### src/rtl/inst_queue_issue_ctrl.sv
// Instruction queue and issue sequencer between fetch and decode; serializing ops
// issue only into an empty backend. Optional fetch->decode bypass: INST_QUEUE_BYPASS_EN.
module inst_queue_issue_ctrl #(
   parameter int DEPTH = 8,
   parameter int CNT_W = $clog2(DEPTH) + 1
) (
   input  logic             clk,
   input  logic             rst,
   input  logic             flush,
   input  logic             fetch_valid,
   input  logic [31:0]      fetch_inst,
   input  logic [31:0]      fetch_pc,
   output logic             fetch_ready,
   output logic             dec_valid,
   output logic [31:0]      dec_inst,
   output logic [31:0]      dec_pc,
   input  logic             dec_serial,
   input  logic             dec_ready,
   input  logic             pipe_empty,
   output logic             serial_stall,
   output logic [CNT_W-1:0] count
);

   localparam int PTR_W = $clog2(DEPTH);

   typedef enum logic [1:0] {
      RUN   = 2'd0,
      DRAIN = 2'd1,
      SOLO  = 2'd2
   } state_t;

   state_t           state, state_nxt;
   logic [31:0]      inst_mem [DEPTH];
   logic [31:0]      pc_mem   [DEPTH];
   logic [PTR_W-1:0] wr_ptr, rd_ptr;
   logic [CNT_W-1:0] cnt;
   logic [31:0]      last_inst, last_pc;
   logic             empty, full;
   logic             bypass, issue, consume, push, pop;

   assign empty        = (cnt == '0);
   assign full         = (cnt == CNT_W'(DEPTH));
   assign fetch_ready  = !full;
   assign count        = cnt;
   assign serial_stall = (state != RUN);

   // NOTE: every signal driven here gets a default first so no path leaves it
   // unassigned, which would otherwise infer a latch.
   always_comb begin
      bypass    = 1'b0;
      dec_inst  = empty ? last_inst : inst_mem[rd_ptr];
      dec_pc    = empty ? last_pc   : pc_mem[rd_ptr];
      dec_valid = 1'b0;
      state_nxt = state;

      case (state)
         RUN:     dec_valid = !empty && (!dec_serial || pipe_empty);
         DRAIN:   dec_valid = !empty && pipe_empty;
         default: dec_valid = 1'b0;
      endcase

`ifdef INST_QUEUE_BYPASS_EN
      // An empty queue in RUN hands the fetch slot straight to the decoder.
      bypass = empty && (state == RUN) && !flush;
      if (bypass) begin
         dec_inst  = fetch_inst;
         dec_pc    = fetch_pc;
         dec_valid = fetch_valid && (!dec_serial || pipe_empty);
      end
`endif

      if (flush)
         dec_valid = 1'b0;

      issue   = dec_valid && dec_ready;
      consume = bypass && issue;
      pop     = issue && !consume;
      push    = fetch_valid && !full && !flush && !consume;

      case (state)
         RUN: begin
            if (issue && dec_serial)
               state_nxt = SOLO;
            else if (!empty && dec_serial && !pipe_empty)
               state_nxt = DRAIN;
         end
         DRAIN: begin
            if (issue)
               state_nxt = SOLO;
         end
         SOLO: begin
            // Entered on the issuing edge, so pipe_empty is only sampled from
            // the first SOLO cycle onward.
            if (pipe_empty)
               state_nxt = RUN;
         end
         default: state_nxt = RUN;
      endcase

      if (flush)
         state_nxt = RUN;
   end

   // NOTE: state flops use non-blocking assignments so every flop samples the
   // pre-edge values regardless of statement order.
   always_ff @(posedge clk or posedge rst) begin
      if (rst) begin
         state     <= RUN;
         wr_ptr    <= '0;
         rd_ptr    <= '0;
         cnt       <= '0;
         last_inst <= '0;
         last_pc   <= '0;
      end else begin
         state <= state_nxt;
         if (!empty) begin
            last_inst <= inst_mem[rd_ptr];
            last_pc   <= pc_mem[rd_ptr];
         end else if (bypass && fetch_valid) begin
            last_inst <= fetch_inst;
            last_pc   <= fetch_pc;
         end
         if (flush) begin
            wr_ptr <= '0;
            rd_ptr <= '0;
            cnt    <= '0;
         end else begin
            if (push)
               wr_ptr <= wr_ptr + PTR_W'(1);
            if (pop)
               rd_ptr <= rd_ptr + PTR_W'(1);
            case ({push, pop})
               2'b10:   cnt <= cnt + CNT_W'(1);
               2'b01:   cnt <= cnt - CNT_W'(1);
               default: cnt <= cnt;
            endcase
         end
      end
   end

   // NOTE: the storage array has no reset; entries are only read after being
   // written, and empty-queue outputs come from the reset last_* registers.
   always_ff @(posedge clk) begin
      if (push) begin
         inst_mem[wr_ptr] <= fetch_inst;
         pc_mem[wr_ptr]   <= fetch_pc;
      end
   end

endmodule

### config.mk
export PLATFORM = asap7
export DESIGN_NAME = inst_queue_issue_ctrl
export DESIGN_NICKNAME = d
export VERILOG_FILES = /design/src/rtl/inst_queue_issue_ctrl.sv
export SDC_FILE = /design/constraint.sdc
export NUM_CORES = 1
export LEC_CHECK = 0
export ABC_CLOCK_PERIOD_IN_PS = 280
export BUFFER_PORTS_ARGS = -buffer_cell BUFx3_ASAP7_75t_R
export CELL_PAD_IN_SITES_DETAIL_PLACEMENT = 1
export CELL_PAD_IN_SITES_GLOBAL_PLACEMENT = 2
export CORE_MARGIN = 1
export CORE_UTILIZATION = 42
export CORNER = BC
export CTS_CLUSTER_SIZE = 14
export DETAILED_ROUTE_END_ITERATION = 12
export PLACE_DENSITY_LB_ADDON = 0.15
export REMOVE_ABC_BUFFERS = 1
export SETUP_SLACK_MARGIN = 15.0
export SYNTH_ARGS = -nofsm -noshare
export SYNTH_HDL_FRONTEND = slang
export SYNTH_SLANG_ARGS = --single-unit
### constraint.sdc
# times in ps, capacitances in fF
create_clock -name clk -period 280 [get_ports clk]
set_input_delay 28 -clock clk [delete_from_list [all_inputs] [get_ports clk]]
set_output_delay 28 -clock clk [all_outputs]
set_load 0.5 [all_outputs]
== Word-level counts from Yosys, hierarchy flattened ==
Memories as Yosys holds them, arrays and structs flattened.
Cells that the tools add are included.
Operators by class
  add/sub/neg operators: 4
  equality and inequality tests: 8
  muxes and demuxes: 18
  reduce and logical (&&, ||, !) cells: 21
Operator list (count)
  32-bit 2-to-1 mux: 2
  3-bit 2-to-1 mux: 4
  2-bit 2-to-1 mux: 5
  1-bit logical AND: 8
  4-bit one-hot mux with 2 select lines: 1
  3-bit by 1-bit adder with 3-bit output, second input constant: 2
  3-bit inequality test, second input constant: 2
  2-bit one-hot mux with 3 select lines: 1
  2-bit nonzero test: 3
  1-bit zero test: 5
  4-bit by 1-bit adder with 4-bit output, second input constant: 1
  2-bit by 1-bit == test with 1-bit output, second input constant: 2
  2-bit == test, second input constant: 2
  4-bit == test, second input constant: 1
  4-bit zero test: 1
  4-bit 2-to-1 mux: 1
  4-bit inequality test, second input constant: 1
  4-bit by 1-bit subtractor with 4-bit output, second input constant: 1
  1-bit 2-to-1 mux: 3
  3-bit AND reduction: 1
  3-bit nonzero test: 1
  2-bit zero test: 1
  1-bit one-hot mux with 2 select lines: 1
  1-bit logical OR: 1
Word-level totals
  flip-flop bits (word level): 76
  memory bits (writable): 512
  bits of input ports: 71
  output and inout port bits: 71
  logic and storage cells: 59
  memories: 2
Memories
  inst_mem: depth 8, bits a word 32, read ports 1, clocked after Yosys merged registers in 0, write ports 1, line 33  | logic [31:0] inst_mem [DEPTH];
  pc_mem: depth 8, bits a word 32, read ports 1, clocked after Yosys merged registers in 0, write ports 1, line 34  | logic [31:0] pc_mem [DEPTH];

== Longest topological paths before layout ==
Gate-level depths: netlist of run 1.
  depth in word-level cells: 10
  mapped depth: 10
  depth with buffers taken out: 9

== Worst setup path before layout of run 1 ==
OpenSTA, ideal clock, no wires.
  path type: register to register
  from: register cnt[1] (netlist: count[1])
  to: register cnt[2] (netlist: count[2])
  setup time: 14.7 ps
  data arrival time: 226.6 ps
  data required time: 265.3 ps
  setup slack: 38.7 ps
  cell stages (with the launch flop): 10
  buffers on the path: 0
  period minus slack after synthesis: 241.3 ps
  path through: DFFASRHQNx1 AND4x1 OR4x1 AOI21x1 AND2x2 FAx1 INVx1 OR3x1 AND4x1 AO21x1
Between the ends
  cells in the longest elaborated chain, start to end: 9
  elaborated cells between the ends (all ways): 18
  classes of those cells: add/sub: 2; eq/ne: 3; mux: 4; reduce/logical: 9
Ends and longest elaborated chain
  start, declared: line 36  | logic [CNT_W-1:0] cnt;
  start signal, assigned: line 133  | 2'b10: cnt <= cnt + CNT_W'(1);
  start signal, assigned: line 134  | 2'b01: cnt <= cnt - CNT_W'(1);
  start signal, assigned: line 135  | default: cnt <= cnt;
  4-bit zero test: line 41  | assign empty = (cnt == '0);
  1-bit zero test
  1-bit logical AND (on tied branches): line 58, 57
  1-bit one-hot mux with 2 select lines: line 56  | case (state)
  1-bit 2-to-1 mux: line 72  | if (flush)
  1-bit logical AND: line 75  | issue = dec_valid && dec_ready;
  2-bit by 1-bit == test with 1-bit output or 2-bit == test (tied branches): line 132  | case ({push, pop})
  4-bit one-hot mux with 2 select lines: line 132
  4-bit 2-to-1 mux: line 123  | if (flush) begin
Parallel ways exist; a longest one is shown, timed or not.
A chain may end at the register's enable or synchronous reset.

== Final worst setup path of run 1 ==
  from: register rd_ptr[1]
  to: output port dec_pc[0]
Between the ends
  cells in the longest elaborated chain, start to end: 2
Ends and longest elaborated chain
  start, declared: line 35  | logic [PTR_W-1:0] wr_ptr, rd_ptr;
  start signal, assigned: line 131  | rd_ptr <= rd_ptr + PTR_W'(1);
  memory read 8 x 32 bit
  32-bit 2-to-1 mux: line 52  | dec_pc = empty ? last_pc : pc_mem[rd_ptr];
  end, declared: line 16  | output logic [31:0] dec_pc,
Every way passes these cells.

==> flow_results.xml, run 1 <==
<?xml version="1.0" encoding="UTF-8"?>
<metrics>
  <group name="power">
    <metric name="p_leak" unit="nW">329</metric>
    <metric name="share_clk_of_total_power" unit="%">25.9</metric>
    <metric name="share_comb_of_total_power" unit="%">28.7</metric>
    <metric name="share_seq_of_total_power" unit="%">45.4</metric>
    <metric name="cellInternalPower" unit="mW">8.03</metric>
    <metric name="p_sw_share" unit="%">26.9</metric>
    <metric name="pwr_dens" unit="nW/um^2">23700</metric>
    <metric name="peakVddDrop" unit="mV">7.30</metric>
    <metric name="power.switching" unit="mW">2.96</metric>
  </group>
  <group name="worst_setup_path">
    <metric name="path_max_fanout" unit="">24</metric>
    <metric name="timing.critical_path.arrival" unit="ps">300</metric>
    <metric name="r2r_worst_path_depth" unit="">9</metric>
    <metric name="critical_path_required" unit="ps">252</metric>
    <metric name="cp-end-kind" unit="">primary output</metric>
    <metric name="worst-setup-path-type" unit="">flop to primary output</metric>
    <metric name="startpoint_type" unit="">flop</metric>
  </group>
  <group name="timing">
    <metric name="setup_violations" unit="">64</metric>
    <metric name="final.setup_skew" unit="ps">7.26</metric>
    <metric name="worst_slew_pin_slew" unit="ps">180</metric>
    <metric name="finalMaxSlewViolations" unit="">0</metric>
    <metric name="timing.slew.headroom" unit="%">43.9</metric>
    <metric name="hold_viol_final" unit="">0</metric>
    <metric name="timing.final.crit_share" unit="%">117</metric>
    <metric name="final_critical_path_setup_slack" unit="ps">-47.5</metric>
    <metric name="grt_setup_unrepaired" unit="">true</metric>
    <metric name="period_minus_slack" unit="ps">328</metric>
    <metric name="max_freq" unit="GHz">3.05</metric>
    <metric name="setup_tns" unit="ps">-2714</metric>
  </group>
  <group name="cells_and_area">
    <metric name="n_antenna_cell" unit="">0</metric>
    <metric name="seqCellArea" unit="um^2">178</metric>
    <metric name="layout.nets" unit="">3601</metric>
    <metric name="flow.area_growth_from_synthesis" unit="%">17.3</metric>
    <metric name="layout.cells.most_common" unit="">NOR2x1</metric>
    <metric name="post-route-util" unit="%">49.7</metric>
    <metric name="mostFrequentLayoutCells" unit="">515 x NOR2x1, 512 x DFFHQNx1, 336 x INVx1</metric>
    <metric name="final.fill_count" unit="">6179</metric>
    <metric name="multi_input_area" unit="um^2">177</metric>
    <metric name="layout-drive-gt1-share" unit="%">37.6</metric>
  </group>
  <group name="detailed_routing">
    <metric name="dr.pass1.iters" unit="">5</metric>
    <metric name="ant_nets" unit="">0</metric>
    <metric name="vias_per_cell" unit="">7.23</metric>
    <metric name="drt-wirelength-per-cell" unit="um">2.59</metric>
    <metric name="route.detailed.drc" unit="">0</metric>
    <metric name="vias_after_detailed_routing" unit="">27800</metric>
    <metric name="postRouteWirelength" unit="um">9930</metric>
    <metric name="drt_iter0_drc" unit="">538</metric>
  </group>
  <group name="floorplan">
    <metric name="die_area" unit="um^2">1070</metric>
    <metric name="ioPinCount" unit="">142</metric>
    <metric name="die_w" unit="um">32.7</metric>
    <metric name="rows" unit="">113</metric>
    <metric name="floorplan_die_height" unit="um">32.7</metric>
    <metric name="initial_util" unit="%">42.3</metric>
    <metric name="core" unit="um^2">934</metric>
  </group>
  <group name="clock_network">
    <metric name="clk_latency" unit="ps">78</metric>
    <metric name="root_buffer" unit="">BUFx8</metric>
    <metric name="tritoncts" unit="">built</metric>
    <metric name="htree_levels" unit="">2</metric>
    <metric name="clkSinkCount" unit="">588</metric>
    <metric name="clkTransAtPathRegs" unit="ps">10</metric>
    <metric name="clk_path_buf_depth" unit="">3</metric>
    <metric name="cts_made_buffers" unit="">47</metric>
  </group>
  <group name="synthesis">
    <metric name="syn_inst" unit="">3011</metric>
    <metric name="synthesis.yosys.warnings" unit="">1</metric>
    <metric name="post_synth.cell_area_avg" unit="um^2">0.131</metric>
    <metric name="ys_seq_elements" unit="">588</metric>
    <metric name="sequential_area_share_after_synthesis" unit="%">45.0</metric>
    <metric name="post_synth_instance_area" unit="um^2">396</metric>
    <metric name="synth_cell_types" unit="">28</metric>
  </group>
  <group name="global_routing">
    <metric name="gr-total-overflow" unit="">0</metric>
    <metric name="grt_start_max_net_pins" unit="">65</metric>
    <metric name="first_global_vias" unit="">26500</metric>
    <metric name="grt_util_all_layers" unit="%">10.4</metric>
    <metric name="first_pass_grt_wire_length" unit="um">14400</metric>
  </group>
  <group name="run_status">
    <metric name="failed_checks" unit="">negative setup slack</metric>
    <metric name="status" unit="">finished with violations</metric>
  </group>
  <group name="min_path">
    <metric name="timing.hold.worst.class" unit="">input pin to flop</metric>
    <metric name="whs_path_depth" unit="">4</metric>
  </group>
  <group name="place">
    <metric name="gpl_wtd_cong" unit="">0.534</metric>
    <metric name="dp_hpwl" unit="um">5660</metric>
    <metric name="buffer_ports.inserted" unit="">141</metric>
  </group>
  <group name="job">
    <metric name="max_capacitance_violation_count" unit="">0</metric>
  </group>
</metrics>
==> stage by stage <==
stage	instance area, um^2	hold slack (ps)	std cells	total power [mW]	worst slack, ps
after global routing	464	1.50	3838	11.3	-61.9
after global placement	407	37.2	3391	7.90	22.1
after detailed placement	407	36.8	3391	7.95	22.6
final	464	6.80	3838	11.0	-47.5
after floorplan	372	22.0	2858	7.38	-1111
after CTS	451	0.381	3767	10.9	-47.8
==> registers in the layout (all words and copies together), names as in the netlist <==
| signal | count |
|---|---|
| count | 4 |
| inst_mem | 256 |
| rd_ptr | 3 |
| pc_mem | 256 |
| last_inst | 32 |
| state | 2 |
| last_pc | 32 |
| wr_ptr | 3 |
==> worst paths after layout <==
| path | end | slack [ps] | from |
|---|---|---|---|
| hold reg to reg | inst_mem[0][19] | 47 | inst_mem[0][19] |
| min in group asynchronous | last_pc[0] | 14 | rst |
| setup reg to reg | inst_mem[1][2] | 18 | count[1] |
| hold / removal | inst_mem[7][28] | 7 | fetch_inst[28] |
| max in group asynchronous | last_pc[10] | 178 | rst |
| setup / recovery | dec_pc[0] | -48 | rd_ptr[1] |
==> cell usage after synthesis <==
| master | n | share of area [%] |
|---|---|---|
| NOR2x1 | 515 | 11 |
| DFFHQNx1 | 512 | 38 |
| INVx1 | 340 | 3.8 |
| AO21x2 | 335 | 8.6 |
| NAND2x1 | 262 | 5.8 |
| OA211x2 | 257 | 7.6 |
| AO21x1 | 247 | 5.5 |
| OR3x1 | 133 | 2.9 |
| BUFx2 | 123 | 2.3 |
| DFFASRHQNx1 | 76 | 7.3 |
| AND3x1 | 65 | 1.4 |
| BUFx12f | 42 | 2.8 |
| BUFx3 | 30 | 0.66 |
| BUFx4f | 20 | 0.59 |
| BUFx6f | 13 | 0.48 |
| AND2x2 | 10 | 0.22 |
| AND3x2 | 6 | 0.15 |
| AND4x1 | 6 | 0.15 |
| XNOR2x2 | 6 | 0.24 |
| AOI21x1 | 3 | 0.088 |
| OAI21x1 | 2 | 0.059 |
| OR4x1 | 2 | 0.052 |
| AND5x1 | 1 | 0.029 |
| FAx1 | 1 | 0.052 |
| NAND3x2 | 1 | 0.074 |
| OA21x2 | 1 | 0.026 |
| OR2x2 | 1 | 0.022 |
| TIEHIx1 | 1 | 0.011 |
==> critical path, stage by stage, from the launching register on <==
cell and delay [ps]:
DFFASRHQNx1 47, BUFx6f 22, BUFx12f 16, BUFx12f 20
NAND2x1 8, OA211x2 26, OR3x1 20, AND3x1 15
AO21x1 19, BUFx3 14
==> cells by family (layout without fill, tap and decap cells) <==
family          count (synthesis)  count (layout)  synth area share [%]
other cells                     1              76                0.0111
simple gates                 1002            1003                  22.3
flops                         588             588                  45.0
xor+xnor                        6               6                 0.243
compound gates                845             845                  21.9
fa+ha+maj                       1               1                0.0516
buf+inv                       568            1036                  10.5
==> final cells by class <==
type	count	share of cell area [%]
sequential	588	38.4
multi-input combinational	1855	38.3
timing repair buffer	621	14.0
clock buffer	75	3.64
inverter	340	3.23
tap	283	1.78
tie	76	0.717
==> layer usage <==
layer  routed length [um]  GRT usage [%]  vias to the layer above  share of wire (%)
M5                    162           1.51                        0                1.6
M1                      -              -                    10800                  -
M6                      0              0                        0                  0
M7                      0              0                        -                  0
M4                    546           1.54                      166                5.5
M3                   5000           22.4                      995                 50
M2                   4220           24.9                    15800                 43
==> power groups by stage <==
stage | registers, mW | clock network, mW | logic [mW]
2_1_floorplan | 5.06 | 0 | 2.33
3_3_place_gp | 5.07 | 0 | 2.83
3_5_place_dp | 5.09 | 0 | 2.87
4_1_cts | 4.99 | 2.88 | 3.05
5_1_grt | 5.03 | 2.98 | 3.32
6_report | 4.99 | 2.84 | 3.16
==> what timing repair did <==
| action | 4_1_cts | 5_1_grt |
|---|---|---|
| setup endpoints to repair | 65 | 115 |
| hold buffers | 272 | 0 |
| cloned | 18 | 36 |
| gates resized for setup | 81 | 109 |
| endpoints found under the hold margin | 548 | 0 |
| setup buffers | 11 | 35 |
| pin swaps | 40 | 86 |
No activity file was read; power rests on OpenSTA's default activity.
==> run 2: changes to the inputs <==
CELL_PAD_IN_SITES_DETAIL_PLACEMENT = not set   (was 1)
CELL_PAD_IN_SITES_GLOBAL_PLACEMENT = not set   (was 2)
CORE_UTILIZATION = 50   (was 42)
==> flow_results.xml, run 2 (synthesized netlist as in run 1, its figures left out) <==
<?xml version="1.0" encoding="UTF-8"?>
<metrics>
  <group name="worst_setup_path">
    <metric name="regToRegSetupSlack" unit="ps">16</metric>
    <metric name="critical_path.max_stage_delay" unit="ps">51</metric>
    <metric name="timing.critical_path.arrival" unit="ps">315</metric>
    <metric name="cp-end-kind" unit="">primary output</metric>
    <metric name="path_max_fanout" unit="">55</metric>
    <metric name="worst-setup-path-type" unit="">flop to primary output</metric>
    <metric name="cpMaxStageDelayCell" unit="">OA211x2</metric>
    <metric name="timing.critical_path.mode_cell" unit="">OA211x2</metric>
    <metric name="critical_path_required" unit="ps">252</metric>
    <metric name="startpoint_type" unit="">flop</metric>
    <metric name="crit_path_from" unit="">rd_ptr[0]</metric>
    <metric name="crit_chain" unit="">BUFx6f &gt; BUFx12f &gt; OA211x2 &gt; OR3x1 &gt; OA211x2 &gt; AO21x1 &gt; BUFx3</metric>
    <metric name="worst_setup_path_endpoint" unit="">dec_inst[19]</metric>
    <metric name="r2r_worst_path_depth" unit="">8</metric>
    <metric name="reg2reg_from" unit="">count[2]</metric>
    <metric name="rr_endpoint" unit="">inst_mem[0][7]</metric>
  </group>
  <group name="min_path">
    <metric name="timing.hold.worst.class" unit="">input pin to flop</metric>
  </group>
  <group name="global_routing">
    <metric name="first_pass_grt_wire_length" unit="um">12500</metric>
    <metric name="first_global_vias" unit="">24500</metric>
    <metric name="grt_start_max_net_pins" unit="">65</metric>
    <metric name="gr-total-overflow" unit="">0</metric>
    <metric name="grt_util_all_layers" unit="%">10.5</metric>
  </group>
  <group name="cells_and_area">
    <metric name="layout.nets" unit="">3514</metric>
    <metric name="post-route-util" unit="%">57.8</metric>
    <metric name="layout-drive-gt1-share" unit="%">35.5</metric>
    <metric name="mostFrequentLayoutCells" unit="">515 x NOR2x1, 512 x DFFHQNx1, 336 x INVx1</metric>
    <metric name="flow.area_growth_from_synthesis" unit="%">14.1</metric>
    <metric name="reg.largest.list" unit="">inst_mem x256, pc_mem x256</metric>
    <metric name="n_antenna_cell" unit="">0</metric>
    <metric name="layout.cells.most_common" unit="">NOR2x1</metric>
    <metric name="final.fill_count" unit="">3977</metric>
  </group>
  <group name="job">
    <metric name="max_capacitance_violation_count" unit="">0</metric>
  </group>
  <group name="power">
    <metric name="p_leak" unit="nW">310</metric>
    <metric name="peakVddDrop" unit="mV">9.87</metric>
    <metric name="pwr_dens" unit="nW/um^2">23900</metric>
  </group>
  <group name="place">
    <metric name="dp_hpwl" unit="um">4870</metric>
    <metric name="gpl_wtd_cong" unit="">0.541</metric>
    <metric name="buffer_ports.inserted" unit="">141</metric>
  </group>
  <group name="detailed_routing">
    <metric name="postRouteWirelength" unit="um">8440</metric>
    <metric name="dr.pass1.iters" unit="">4</metric>
    <metric name="wl_m4" unit="um">686</metric>
    <metric name="vias_after_detailed_routing" unit="">26900</metric>
    <metric name="drt-wirelength-per-cell" unit="um">2.27</metric>
    <metric name="ant_nets" unit="">0</metric>
    <metric name="routedLengthm2" unit="um">3540</metric>
    <metric name="drt_iter0_drc" unit="">665</metric>
    <metric name="vias_per_cell" unit="">7.23</metric>
    <metric name="route.detailed.drc" unit="">0</metric>
    <metric name="m3_length" unit="um">4060</metric>
  </group>
  <group name="run_status">
    <metric name="failed_checks" unit="">negative setup slack</metric>
    <metric name="status" unit="">finished with violations</metric>
  </group>
  <group name="timing">
    <metric name="hold_viol_final" unit="">0</metric>
    <metric name="finalMaxSlewViolations" unit="">0</metric>
    <metric name="period_minus_slack" unit="ps">343</metric>
    <metric name="final_critical_path_setup_slack" unit="ps">-63.2</metric>
    <metric name="timing.final.crit_share" unit="%">123</metric>
    <metric name="max_freq" unit="GHz">2.91</metric>
    <metric name="worst_slew_pin_slew" unit="ps">168</metric>
    <metric name="setup_tns" unit="ps">-2652</metric>
    <metric name="final.setup_skew" unit="ps">8.36</metric>
    <metric name="grt_setup_unrepaired" unit="">true</metric>
    <metric name="setup_violations" unit="">64</metric>
    <metric name="timing.slew.headroom" unit="%">47.5</metric>
  </group>
  <group name="floorplan">
    <metric name="floorplan_die_height" unit="um">30.1</metric>
    <metric name="core" unit="um^2">781</metric>
    <metric name="die_w" unit="um">30.1</metric>
    <metric name="rows" unit="">103</metric>
    <metric name="die_area" unit="um^2">908</metric>
    <metric name="initial_util" unit="%">50.7</metric>
    <metric name="ioPinCount" unit="">142</metric>
  </group>
  <group name="clock_network">
    <metric name="clk_latency" unit="ps">74</metric>
    <metric name="root_buffer" unit="">BUFx8</metric>
    <metric name="clkTransAtPathRegs" unit="ps">12</metric>
    <metric name="cts_made_buffers" unit="">47</metric>
    <metric name="tritoncts" unit="">built</metric>
    <metric name="htree_levels" unit="">2</metric>
    <metric name="clk_path_buf_depth" unit="">3</metric>
    <metric name="clkSinkCount" unit="">588</metric>
  </group>
</metrics>
[run 2: report_power, final]
group	switching (mW)	leakage [nW]	internal [mW]
Sequential	0.534	79.0	4.45
Clock	1.18	16.2	1.62
Combinational	1.15	215	1.85
Total	2.86	310	7.92
[run 2: layout make-up]
type	instances	area, um^2	share of cell area, %
clock buffer	73	16.7	3.71
inverter	340	15.0	3.33
multi-input combinational	1854	177	39.1
sequential	588	178	39.4
tap	258	7.52	1.67
tie	76	3.32	0.736
timing repair buffer	535	54.2	12.0
[run 2: per-stage QoR]
| stage | setup WS (ps) | hold slack, ps | cells | cell area [um^2] | total power [mW] |
|---|---|---|---|---|---|
| 6_report | -63.2 | 4.37 | 3724 | 451 | 10.8 |
| 5_1_grt | -67.4 | 0.366 | 3724 | 451 | 11.1 |
| 4_1_cts | -38.4 | 0.00694 | 3672 | 442 | 10.8 |
| 3_5_place_dp | 23.0 | 37.4 | 3359 | 405 | 7.88 |
| 3_3_place_gp | 20.1 | 37.1 | 3359 | 405 | 7.85 |
| 2_1_floorplan | -1111 | 22.0 | 2858 | 372 | 7.38 |
[run 2: critical path, delay by kind of cell, from the launching register on]
kind	cells	cell delay, ps
compound gates	3	97
buf+inv	3	51
flops	1	42
simple gates	1	20
[run 2: worst min-delay path by stage]
stage	from	endpoint	slack, ps	cells past startpoint
4_1_cts	fetch_pc[24]	pc_mem[1][24]	0.007	4
3_5_place_dp	flush	count[3]	37	2
6_report	fetch_pc[9]	pc_mem[4][9]	4	4
2_1_floorplan	flush	count[3]	22	1
3_3_place_gp	flush	count[3]	37	2
5_1_grt	fetch_inst[0]	inst_mem[3][0]	0.4	4
[run 2: per-layer routing]
metal,vias to the layer above,global-route usage [%],share of wire [%]
M1,10600,-,-
M2,14900,26.0,42
M6,0,0,0
M4,152,1.68,8.1
M7,-,0,0
M5,0,1.55,1.8
M3,1317,21.7,48
[run 2: repair_timing]
| item | CTS | global route |
|---|---|---|
| cloned | 2 | 30 |
| pin swaps | 3 | 16 |
| setup endpoints to repair | 65 | 102 |
| hold buffers | 234 | 1 |
| hold endpoints to repair | 546 | 1 |
| setup buffers | 4 | 21 |
| resized for setup | 60 | 102 |
==> run 3: changes to the inputs <==
ABC_AREA = 1   (was not set)
ABC_CLOCK_PERIOD_IN_PS = 290   (was 280)
CELL_PAD_IN_SITES_DETAIL_PLACEMENT = 0   (was not set)
CELL_PAD_IN_SITES_GLOBAL_PLACEMENT = 1   (was not set)
CORE_UTILIZATION = 45   (was 50)
clock period = 290 ps   (was 280 ps; I/O delays follow)
==> flow_results.xml, run 3 <==
<?xml version="1.0" encoding="UTF-8"?>
<metrics>
  <group name="min_path">
    <metric name="hold-path-endpoint" unit="">pc_mem[1][3]</metric>
    <metric name="whs_path_depth" unit="">4</metric>
    <metric name="timing.hold.worst.class" unit="">input pin to flop</metric>
    <metric name="hp-start" unit="">fetch_pc[3]</metric>
  </group>
  <group name="worst_setup_path">
    <metric name="worst-setup-path-type" unit="">flop to primary output</metric>
    <metric name="cp-end-kind" unit="">primary output</metric>
    <metric name="path_max_fanout" unit="">46</metric>
    <metric name="regToRegSetupSlack" unit="ps">25</metric>
    <metric name="r2r_worst_path_depth" unit="">12</metric>
    <metric name="reg2reg_from" unit="">count[2]</metric>
    <metric name="startpoint_type" unit="">flop</metric>
    <metric name="rr_endpoint" unit="">inst_mem[7][31]</metric>
    <metric name="critical_path_required" unit="ps">261</metric>
    <metric name="timing.critical_path.arrival" unit="ps">292</metric>
  </group>
  <group name="clock_network">
    <metric name="clkSinkCount" unit="">588</metric>
    <metric name="clk_latency" unit="ps">76</metric>
    <metric name="cts_made_buffers" unit="">47</metric>
    <metric name="clkTransAtPathRegs" unit="ps">12</metric>
    <metric name="htree_levels" unit="">2</metric>
    <metric name="root_buffer" unit="">BUFx8</metric>
    <metric name="clk_path_buf_depth" unit="">3</metric>
    <metric name="tritoncts" unit="">built</metric>
  </group>
  <group name="synthesis">
    <metric name="post_synth.cell_area_avg" unit="um^2">0.142</metric>
    <metric name="synth_area_leader_cell" unit="">DFFHQNx1</metric>
    <metric name="sequential_area_share_after_synthesis" unit="%">46.1</metric>
    <metric name="synth_commonest_cells" unit="">583 x AO21x1, 528 x NAND2x1, 512 x DFFHQNx1, 512 x OA21x2, 114 x BUFx2</metric>
    <metric name="synthesis.yosys.warnings" unit="">1</metric>
    <metric name="post_synth_instance_area" unit="um^2">386</metric>
    <metric name="syn_inst" unit="">2717</metric>
    <metric name="most_instantiated_library_cell_after_synthesis" unit="">AO21x1</metric>
    <metric name="synth_cell_types" unit="">29</metric>
    <metric name="ys_seq_elements" unit="">588</metric>
    <metric name="synth_largest_type_area_fraction" unit="%">38.6</metric>
    <metric name="yosys-top-cells-area" unit="">DFFHQNx1 39%, OA21x2 14%, AO21x1 13%</metric>
    <metric name="synth_async_sr_flop_share" unit="%">12.9</metric>
    <metric name="commonest_register_cell_after_synthesis" unit="">DFFHQNx1</metric>
  </group>
  <group name="power">
    <metric name="report.power.total" unit="mW">13.2</metric>
    <metric name="p_leak" unit="nW">312</metric>
    <metric name="peakVddDrop" unit="mV">8.53</metric>
    <metric name="pwr_dens" unit="nW/um^2">29800</metric>
  </group>
  <group name="cells_and_area">
    <metric name="layout-drive-gt1-share" unit="%">39.6</metric>
    <metric name="postLayoutCellArea" unit="um^2">444</metric>
    <metric name="reg.largest.list" unit="">inst_mem x256, pc_mem x256</metric>
    <metric name="layout.nets" unit="">3283</metric>
    <metric name="n_antenna_cell" unit="">0</metric>
    <metric name="layout.cells.most_common" unit="">AO21x1</metric>
    <metric name="post-route-util" unit="%">52.1</metric>
    <metric name="flow.area_growth_from_synthesis" unit="%">15.0</metric>
    <metric name="fin_cells" unit="">3514</metric>
    <metric name="mostFrequentLayoutCells" unit="">583 x AO21x1, 528 x NAND2x1, 512 x OA21x2, 512 x DFFHQNx1, 302 x BUFx2</metric>
  </group>
  <group name="global_routing">
    <metric name="grt_util_all_layers" unit="%">11.1</metric>
    <metric name="first_pass_grt_wire_length" unit="um">13800</metric>
    <metric name="gr-total-overflow" unit="">0</metric>
    <metric name="first_global_vias" unit="">24400</metric>
    <metric name="grt_start_max_net_pins" unit="">67</metric>
  </group>
  <group name="place">
    <metric name="buffer_ports.inserted" unit="">141</metric>
    <metric name="dp_hpwl" unit="um">5190</metric>
    <metric name="gpl_wtd_cong" unit="">0.532</metric>
    <metric name="dpl_cell_area" unit="um^2">394</metric>
    <metric name="placement.setup.worst_slack" unit="ps">22.0</metric>
    <metric name="placed_instance_count" unit="">3090</metric>
  </group>
  <group name="floorplan">
    <metric name="ioPinCount" unit="">142</metric>
    <metric name="floorplan_die_height" unit="um">31.3</metric>
    <metric name="die_area" unit="um^2">980</metric>
    <metric name="core" unit="um^2">853</metric>
    <metric name="rows" unit="">108</metric>
    <metric name="initial_util" unit="%">45.3</metric>
    <metric name="die_w" unit="um">31.3</metric>
  </group>
  <group name="detailed_routing">
    <metric name="postRouteWirelength" unit="um">9310</metric>
    <metric name="vias_after_detailed_routing" unit="">27200</metric>
    <metric name="dr.pass1.iters" unit="">4</metric>
    <metric name="drt_iter0_drc" unit="">416</metric>
    <metric name="drt-wirelength-per-cell" unit="um">2.65</metric>
    <metric name="vias_per_cell" unit="">7.74</metric>
    <metric name="ant_nets" unit="">0</metric>
    <metric name="route.detailed.drc" unit="">0</metric>
  </group>
  <group name="timing">
    <metric name="finalMaxSlewViolations" unit="">0</metric>
    <metric name="setup_tns" unit="ps">-1394</metric>
    <metric name="period_minus_slack" unit="ps">321</metric>
    <metric name="final.setup_skew" unit="ps">8.21</metric>
    <metric name="worst_slew_pin_slew" unit="ps">98.3</metric>
    <metric name="final_critical_path_setup_slack" unit="ps">-31.5</metric>
    <metric name="grt_setup_unrepaired" unit="">true</metric>
    <metric name="setup_violations" unit="">64</metric>
    <metric name="timing.slew.headroom" unit="%">69.3</metric>
    <metric name="timing.final.crit_share" unit="%">111</metric>
    <metric name="max_freq" unit="GHz">3.11</metric>
    <metric name="worst_hold_slack" unit="ps">6.04</metric>
    <metric name="hold_viol_final" unit="">0</metric>
  </group>
  <group name="job">
    <metric name="max_capacitance_violation_count" unit="">0</metric>
  </group>
  <group name="run_status">
    <metric name="status" unit="">finished with violations</metric>
    <metric name="failed_checks" unit="">negative setup slack</metric>
  </group>
</metrics>
==> run 3: changes by cell type in the layout (fill, tap and decap cells not counted), moves of 58 or more <==
cell	change
AO21x1	+336
OA21x2	+511
AO21x2	-335
OAI22x1	+67
OR3x1	-132
OA211x2	-256
NAND2x1	+266
INVx1	-316
NOR2x1	-504
AND2x2	+58
==> run 3: routing by layer <==
metal	share of wire, %	routed length (um)	vias up	global-route usage, %
M7	0	0	-	0
M6	0	0	0	0
M5	1.8	166	0	1.49
M4	7.9	737	161	1.67
M3	47	4390	1426	22.1
M2	43	4010	15500	28.8
M1	-	-	10200	-
==> run 3: area by class of cell <==
class,count,area (um^2)
clock buffers,79,16.9
clock inverters,2,0.525
fillers,4234,409
inverters,29,1.68
multi-input cells,1873,177
flip-flops and latches,588,178
well taps,271,7.90
tie cells,76,3.32
repair buffers,595,58.7
repair inverters,1,0.0875
==> run 3: where the power goes <==
part	leakage, nW	switching (mW)	total, mW	internal [mW]
Combinational	219	2.17	5.26	3.08
Clock	16.5	1.19	2.77	1.58
Sequential	76.3	0.576	5.21	4.64
==> run 3: worst max-delay path, stage by stage (launching register included) <==
cell and delay, ps:
DFFASRHQNx1 48, BUFx6f 19, INVx8 9, BUFx12f 20, AO21x1 23, AO21x1 16
AND2x2 14, AO21x1 17, OAI22x1 13, BUFx3 16
==> run 3: how the worst max path moves through the flow <==
stage,slack [ps],endpoint,startpoint
6_report,-31,dec_inst[19],rd_ptr[1]
5_1_grt,-42,dec_inst[29],rd_ptr[0]
4_1_cts,-27,dec_inst[11],rd_ptr[1]
3_5_place_dp,22,pc_mem[4][21],count[0]
3_3_place_gp,27,pc_mem[4][5],count[0]
2_1_floorplan,-1393,dec_inst[11],rd_ptr[1]
==> run 3: what timing repair did <==
item	4_1_cts	5_1_grt
gates cloned	17	7
endpoints found under the hold margin	550	0
setup endpoints to repair	64	106
hold buffers	271	0
setup buffers	24	24
pin swaps	31	55
resized for setup	55	30
==> run 3: cells by family (layout without fill, tap and decap cells) <==
logic type	Yosys count	after routing	synth area share, %
compound gates	1173	1173	29.6
simple gates	696	696	16.0
flops	588	588	46.1
buf+inv	255	706	8.12
xor+xnor	3	3	0.125
fa+ha+maj	1	1	0.0528
other cells	1	76	0.0113
